File: src/rtl/ps2_scancode_decoder.sv
// PS/2 scan code set 2 decoder: tracks E0/F0 prefixes and shift keys, maps make
// codes to ASCII and queues characters in a small FIFO with a valid/ready output.
module ps2_scancode_decoder #(
  parameter int FIFO_DEPTH = 4
) (
  input  logic       clk,
  input  logic       rst_n,
  input  logic [7:0] ps2_received_data,
  input  logic       ps2_received_data_strb,
  input  logic       char_ready,
  output logic [7:0] char_data,
  output logic       char_valid,
  output logic       shift_active,
  output logic       fifo_overflow
);

  localparam int AW = $clog2(FIFO_DEPTH);
  localparam logic [AW:0] FULL_CNT = (AW + 1)'(FIFO_DEPTH);

  typedef enum logic [1:0] {
    IDLE      = 2'd0,
    EXT       = 2'd1,
    BREAK     = 2'd2,
    EXT_BREAK = 2'd3
  } state_t;

  state_t         state_r, state_nxt_s;
  logic           shift_l_r, shift_r_r, shift_active_r;
  logic           shift_l_nxt_s, shift_r_nxt_s;
  logic           push_req_s, pop_s, full_s, push_ok_s, overflow_s;
  logic [7:0]     push_char_s;
  logic [8:0]     lookup_s;
  logic [7:0]     mem_r [FIFO_DEPTH];
  logic [AW-1:0]  wr_ptr_r, rd_ptr_r;
  logic [AW:0]    count_r;
  logic           fifo_overflow_r;

  // Returns {hit, ascii}; letters are uppercase regardless of shift.
  function automatic logic [8:0] map_code(input logic [7:0] code, input logic shift);
    case (code)
      8'h1C: map_code = {1'b1, 8'h41};  8'h32: map_code = {1'b1, 8'h42};
      8'h21: map_code = {1'b1, 8'h43};  8'h23: map_code = {1'b1, 8'h44};
      8'h24: map_code = {1'b1, 8'h45};  8'h2B: map_code = {1'b1, 8'h46};
      8'h34: map_code = {1'b1, 8'h47};  8'h33: map_code = {1'b1, 8'h48};
      8'h43: map_code = {1'b1, 8'h49};  8'h3B: map_code = {1'b1, 8'h4A};
      8'h42: map_code = {1'b1, 8'h4B};  8'h4B: map_code = {1'b1, 8'h4C};
      8'h3A: map_code = {1'b1, 8'h4D};  8'h31: map_code = {1'b1, 8'h4E};
      8'h44: map_code = {1'b1, 8'h4F};  8'h4D: map_code = {1'b1, 8'h50};
      8'h15: map_code = {1'b1, 8'h51};  8'h2D: map_code = {1'b1, 8'h52};
      8'h1B: map_code = {1'b1, 8'h53};  8'h2C: map_code = {1'b1, 8'h54};
      8'h3C: map_code = {1'b1, 8'h55};  8'h2A: map_code = {1'b1, 8'h56};
      8'h1D: map_code = {1'b1, 8'h57};  8'h22: map_code = {1'b1, 8'h58};
      8'h35: map_code = {1'b1, 8'h59};  8'h1A: map_code = {1'b1, 8'h5A};
      8'h45: map_code = {1'b1, 8'h30};  8'h16: map_code = {1'b1, 8'h31};
      8'h1E: map_code = {1'b1, 8'h32};  8'h26: map_code = {1'b1, 8'h33};
      8'h25: map_code = {1'b1, 8'h34};  8'h2E: map_code = {1'b1, 8'h35};
      8'h36: map_code = {1'b1, 8'h36};  8'h3D: map_code = {1'b1, 8'h37};
      8'h3E: map_code = {1'b1, 8'h38};  8'h46: map_code = {1'b1, 8'h39};
      8'h29: map_code = {1'b1, 8'h20};  8'h5A: map_code = {1'b1, 8'h0D};
      8'h66: map_code = {1'b1, 8'h08};  8'h49: map_code = {1'b1, 8'h2E};
      8'h41: map_code = {1'b1, 8'h2C};
      8'h4A: map_code = shift ? {1'b1, 8'h3F} : {1'b1, 8'h2F};
      default: map_code = 9'h000;
    endcase
  endfunction

  assign lookup_s = map_code(ps2_received_data, shift_active_r);

  // Prefix FSM next state, shift flags and push request.
  always_comb begin
    state_nxt_s   = state_r;
    shift_l_nxt_s = shift_l_r;
    shift_r_nxt_s = shift_r_r;
    push_req_s    = 1'b0;
    push_char_s   = 8'h00;
    if (ps2_received_data_strb) begin
      case (state_r)
        IDLE: begin
          case (ps2_received_data)
            8'hE0: state_nxt_s = EXT;
            8'hF0: state_nxt_s = BREAK;
            8'h12: shift_l_nxt_s = 1'b1;
            8'h59: shift_r_nxt_s = 1'b1;
            8'hAA, 8'hFA, 8'hEE, 8'hFE, 8'h00, 8'hFF: state_nxt_s = IDLE;
            default: begin
              push_req_s  = lookup_s[8];
              push_char_s = lookup_s[7:0];
            end
          endcase
        end
        EXT: begin
          if (ps2_received_data == 8'hF0) begin
            state_nxt_s = EXT_BREAK;
          end else if (ps2_received_data == 8'h5A) begin
            state_nxt_s = IDLE;
            push_req_s  = 1'b1;
            push_char_s = 8'h0D;
          end else begin
            state_nxt_s = IDLE;
          end
        end
        BREAK: begin
          state_nxt_s = IDLE;
          if (ps2_received_data == 8'h12) begin
            shift_l_nxt_s = 1'b0;
          end else if (ps2_received_data == 8'h59) begin
            shift_r_nxt_s = 1'b0;
          end else begin
            shift_l_nxt_s = shift_l_r;
          end
        end
        EXT_BREAK: state_nxt_s = IDLE;
        default:   state_nxt_s = IDLE;
      endcase
    end else begin
      state_nxt_s = state_r;
    end
  end

  // FSM state and shift flag registers.
  always_ff @(posedge clk or negedge rst_n) begin
    if (!rst_n) begin
      state_r        <= IDLE;
      shift_l_r      <= 1'b0;
      shift_r_r      <= 1'b0;
      shift_active_r <= 1'b0;
    end else begin
      state_r        <= state_nxt_s;
      shift_l_r      <= shift_l_nxt_s;
      shift_r_r      <= shift_r_nxt_s;
      shift_active_r <= shift_l_nxt_s | shift_r_nxt_s;
    end
  end

  assign pop_s      = (count_r != {(AW + 1){1'b0}}) && char_ready;
  assign full_s     = (count_r == FULL_CNT);
  assign push_ok_s  = push_req_s && (!full_s || pop_s);
  assign overflow_s = push_req_s && full_s && !pop_s;

  // Character FIFO storage, pointers, occupancy and overflow pulse.
  always_ff @(posedge clk or negedge rst_n) begin
    if (!rst_n) begin
      for (int i = 0; i < FIFO_DEPTH; i++) mem_r[i] <= 8'h00;
      wr_ptr_r        <= {AW{1'b0}};
      rd_ptr_r        <= {AW{1'b0}};
      count_r         <= {(AW + 1){1'b0}};
      fifo_overflow_r <= 1'b0;
    end else begin
      fifo_overflow_r <= overflow_s;
      if (push_ok_s) begin
        mem_r[wr_ptr_r] <= push_char_s;
        wr_ptr_r        <= wr_ptr_r + 1'b1;
      end
      if (pop_s) begin
        rd_ptr_r <= rd_ptr_r + 1'b1;
      end
      case ({push_ok_s, pop_s})
        2'b10:   count_r <= count_r + 1'b1;
        2'b01:   count_r <= count_r - 1'b1;
        default: count_r <= count_r;
      endcase
    end
  end

  assign char_data     = mem_r[rd_ptr_r];
  assign char_valid    = (count_r != {(AW + 1){1'b0}});
  assign shift_active  = shift_active_r;
  assign fifo_overflow = fifo_overflow_r;

endmodule

File: config.mk
export PLATFORM = ihp-sg13g2
export DESIGN_NAME = ps2_scancode_decoder
export DESIGN_NICKNAME = d
export VERILOG_FILES = /design/src/rtl/ps2_scancode_decoder.sv
export SDC_FILE = /design/constraint.sdc
export NUM_CORES = 1
export LEC_CHECK = 0
export BUFFER_PORTS_ARGS = -buffer_cell sg13g2_buf_2
export CORE_MARGIN = 20
export CORE_UTILIZATION = 60
export DETAILED_ROUTE_END_ITERATION = 10
export PLACE_DENSITY_LB_ADDON = 0.15
export SLEW_MARGIN = 15
export SYNTH_ARGS = -nofsm -noshare
export SYNTH_HDL_FRONTEND = slang
export SYNTH_SLANG_ARGS = --single-unit
export TNS_END_PERCENT = 30
File: constraint.sdc
create_clock -name clk -period 2.7 [get_ports clk]
set_input_delay 0.135 -clock clk [delete_from_list [all_inputs] [get_ports clk]]
set_output_delay 0.135 -clock clk [all_outputs]
set_load 0.01 [all_outputs]
# == Yosys cells after proc, flatten, opt, wreduce, memory -nomap -nowiden ==
# Cells that the tools add are included.
# word_totals
register_bits,45
input_bits,12
wordCells,127
# op_classes
n_addsub,4
n_lt_le_gt_ge,3
n_eq_ne,58
muxes,31
bitwise,3
n_reduce_logical,16
# ops
operator,count
$pmux 9 s42,1
$eq 8x6->1 const B,23
$eq 8x7->1 const B,13
$eq 8x5->1 const B,8
$eq 8x8->1 const B,7
$mux 8,5
$bwmux 32,1
$bmux 8 s2,1
$demux 8 s2,1
$pmux 8 s2,1
$pmux 2 s3,2
$mux 1,11
$reduce_or 10->1,1
$logic_not 8->1,1
$mux 4,2
$eq 2x2->1 const B,3
$ge 3x3->1 const B,2
$not 2->3,2
$pmux 1 s2,3
$pmux 3 s2,1
$reduce_or 6->1,1
$logic_and 1x1->1,5
$mux 5,1
$add 2x1->2 const B,2
other kinds (15),17

# == Logic depth before layout (Yosys ltp) ==
# depth
ltp_word,8
mapped_depth,9

# == Worst setup path before layout ==
# OpenSTA, ideal clock, no wires.
# synth_path
kind,input port to flip-flop
start,input port ps2_received_data[6]
end,register mem_r[10] (netlist bit)
setup_time_ns,0.123
arrival_ns,1.442
path_slack_ns,1.135
stages,7
path_cell_list,buf_4 nor2b_1 nand4_1 a21oi_2 nand2_1 nor4_2 mux2_1
# synth_via
elab_chain_cells,6
word_cells_on_any_way,66
# synth_lines
item,line_no,rtl
start: declaration,8,"input logic [7:0] ps2_received_data,"
"$eq 8x7->1, or another cell as far along",40,case (code)
"$pmux 9 s42, or another cell as far along",40,
"$mux 8, or another cell as far along",79,case (ps2_received_data)
$pmux 8 s2 or $pmux 1 s2 (tied branches),77,case (state_r)
$mux 8 or $mux 1 (tied branches),76,if (ps2_received_data_strb) begin
$bwmux 32 or $logic_and 1x1->1 (tied branches),"151, 137",
end signal: indexed assignment,151,mem_r[wr_ptr_r] <= push_char_s;
end: declaration,33,logic [7:0] mem_r [FIFO_DEPTH];
# Parallel ways exist; a longest one is shown, timed or not.
# A chain may end at the register's enable or synchronous reset.

# == Worst setup path after layout ==
# layout_path
start,input port ps2_received_data[2]
end,register mem_r[25] (netlist bit)
# layout_via
elab_chain_cells,6
word_cells_on_any_way,65
# layout_lines
item,line_no
"$eq 8x7->1, or another cell as far along",40
"$pmux 9 s42, or another cell as far along",40
"$mux 8, or another cell as far along",79
$pmux 8 s2 or $pmux 1 s2 (tied branches),77
$mux 8 or $mux 1 (tied branches),76
$bwmux 32 or $logic_and 1x1->1 (tied branches),"151, 137"
# Parallel ways exist; a longest one is shown, timed or not.

==> impl_results.md <==
* CTS H-tree lvls at 3
* Total number of vias at 2,833
* Drt via density at 7.246
* CTS tree: built
* Post-synthesis net count at approximately 350
* Placed wire-length estimate at 8346 um
* Metal2 wire length at around 5600 um
* Slew of the pin with the lowest slew margin at 0.5322 ns
* RSZ-0062 raised after global routing: false
* Req. time, crit path at 2.81 ns
* Min cycle time layout at 1.889 ns
* Post-cts gate resize count at 0
* Vias in the first global route at 2,799
* Clock root cell: buf_4
* Post-route clock period utilization at 69.97%
* Crit path largest cell delay at roughly 0.46 ns
* CP max FO at 7
* Post-synth top area share at a little over a third
* Total gr overflow at 0
* CP Class: in -> reg
* Pins over their fanout limit at 0
* Fmax at between 500 and 600 MHz
* Max Slew Vio Count at 0
* WL Metal3 at about 4600 um
* Leak Pwr at 198.5 nW
* Hold buffer count at cts at 0
* Yosys warns at 1
* Area Growth Syn to Fin at 6.442%
* Top delay family on crit path: simple AND/OR/NAND/NOR gates
* Initial antenna violation count at 0
* Port bufs at 21
* Die Ht at about 140 um
* Post-Route Setup TNS at 0 ns
* Cell row count at 24
* Share of layout cells above drive strength 1 at 12.02%
* Die X-Extent at between 100 and 150 um
* Clock-pin transition on the worst setup and hold timing paths at 0.04 ns
* GRT Util Overall at under 10%
* Buf+Inv Stages, Crit Path at 3
* Max Cap Violations at 0
* Remaining DRCs at 0
* Crit start category: input pin
* Initial DRC count at around 360
* Ant. Diodes at 0
* Sink Count at 41
* Yosys cell types at 39
* VDD IR-drop max at 2.099 mV
* Clock Skews at between 0.008 and 0.009 ns
* DR top layer: Metal5
* Final setup margin at 0.8108 ns
* Final Hold Vio Count at 0
* Worst-skew pair later-pin latency at roughly 0.24 ns
* Seq/Total Area, Yosys at 36.57%
* Synth area leader: dfrbpq_1
* CP Capture Type: flop
* IO Pins at 23
* Fill cells at approximately 440
* Clk buf depth at 2
* DR pass1 iterations at 5
* TAP cells at 0
* Mapped Area at 5492 um^2
* Metal4 routed WL at 507 um
* Die ar. at 18,410 um^2
* Nets at 398
* Final wirelength at approximately 11,000 um
* Syn_area_per_cell at around 16 um^2
* Cell count after synthesis at 341
* Top cells by area, synth: dfrbpq_1 37%, mux2_1 11%, mux4_1 4.9%
* Post-CTS setup buffer count at 0
* Maximum number of pins on one net before global-route repair at 9
* First-pass GRT wire length at 17,250 um
* Core area at 8622 um^2
* Post-Place Setup Slack at approximately 0.63 ns
* Worst path slowest cell: nor4_2
* Wire per inst at 27.62 um
* Clock buffer count from CTS at 9
* Worst slew margin at 78.78%
* Synth Register Bits at 41
* Final RePlAce weighted congestion at 0.4935
* Initial Util at 63.70%
* Hold Path Class: in -> async
* Critical Path, Cell by Cell: buf_2, buf_1, buf_1, nand2b_2, nor4_1, nor4_1, nand4_1, nor3_2, nor4_2, mux2_1
* Arrival time worst endpoint at 2.00 ns
* Post-route ant nets at 0
* Outcome: finished clean
* Final setup viols at 0
* Pwr per Cell Area at 289.7 nW/um^2
-- worst paths after layout --
kind | cells after the start | from | to | slack, ns
worst min-delay path | 1 | rst_n | mem_r[28]$_DFFE_PN0P_ | 0.12
max in group asynchronous | 4 | rst_n | fifo_overflow$_DFF_PN0_ | 1.84
worst max register to register | 6 | state_r[1]$_DFFE_PN0P_ | mem_r[25]$_DFFE_PN0P_ | 1.10
min in group clk | 3 | ps2_received_data_strb | state_r[0]$_DFFE_PN0P_ | 0.13
worst max-delay path | 10 | ps2_received_data[2] | mem_r[25]$_DFFE_PN0P_ | 0.81
worst min register to register | 2 | shift_r_r$_DFF_PN0_ | shift_r_r$_DFF_PN0_ | 0.30
-- layout make-up --
class	count	area, um^2	share of cell area [%]
Clock inverter	7	38.10	0.6518
Sequential cell	41	2009	34.36
Inverter	9	50.80	0.8690
Timing Repair Buffer	52	415.5	7.107
Clock buffer	9	130.6	2.235
Multi-Input combinational cell	272	3195	54.66
Tie cell	1	7.258	0.1241
-- metrics by stage --
step | area, um^2 | util [%] | instances | hold slack (ns) | total power, mW
4_1_cts | 5846 | 67.80 | 391 | 0.1135 | 1.698
3_5_place_dp | 5677 | 65.85 | 375 | 0.2892 | 1.425
2_1_floorplan | 5492 | - | 341 | 0.2320 | 1.328
3_3_place_gp | 5677 | 65.85 | 375 | 0.2833 | 1.416
6_report | 5846 | 67.80 | 391 | 0.1175 | 1.693
5_1_grt | 5846 | 67.80 | 391 | 0.09562 | 1.759
-- sequential cells by signal, summed over array words and instances, names as in the netlist --
| signal | flops |
|---|---|
| state_r | 2 |
| wr_ptr_r | 2 |
| shift_r_r | 1 |
| rd_ptr_r | 2 |
| count_r | 3 |
| shift_l_r | 1 |
| mem_r | 28 |
| shift_active | 1 |
| fifo_overflow | 1 |
-- cells in the mapped netlist, drive strengths merged --
master,instances
dfrbpq,41
mux2,33
nor2,27
o21ai,23
nor3,22
a21oi,20
nor4,19
buf,18
nand2,18
nand4,17
nand2b,14
nor2b,14
nand3,13
inv,9
and4,7
mux4,7
a221oi,6
a22oi,6
and2,5
and3,5
or2,5
nand3b,3
xnor2,3
or3,2
xor2,2
a21o,1
tielo,1
-- routing by layer --
metal,global-route usage [%],vias to the layer above
Metal2,21.24,1298
Metal1,-,1403
Metal5,0,-
Metal3,12.93,123
Metal4,0.1302,9
-- worst reg2reg max path: stages (launching register included) --
cell and delay [ns]:
dfrbpq_1 0.23, inv_1 0.07, nand2_1 0.09, a21oi_2 0.20
nand2_1 0.19, nor4_2 0.45, mux2_1 0.26
-- power by group --
group,switching (mW),internal [mW]
clock,0.146,0.130
sequential,0.0635,0.936
combinational,0.190,0.228
total,0.399,1.29
-- layout by cell type, fill, tap and decap left out, types with 4 or more instances in the layout --
cell type and n:
and3_1 5, nand2b_2 5, o21ai_1 23, a21oi_1 19
and4_1 7, nand2b_1 9, and2_1 5, dfrbpq_1 41
a22oi_1 6, nor2_1 25, or2_1 4, mux2_1 33
buf_2 21, nand3_1 13, nor3_1 19, nand2_1 17
buf_1 31, mux4_1 7, nor2b_1 13, buf_4 9
nand4_1 17, inv_1 15, nor4_1 17, a221oi_1 6
-- kinds of logic (layout without fill, tap and decap cells) --
kind of cell    after synthesis  count (layout)  synth area share (%)
simple gates                171             171                 30.89
compound gates               56              56                 10.20
flops                        41              41                 36.57
mux                          40              40                 15.76
buf+inv                      27              77                 5.121
xor+xnor                      5               5                 1.321
other cells                   1               1                0.1321
Note: power is estimated with default switching activity, not from simulation.
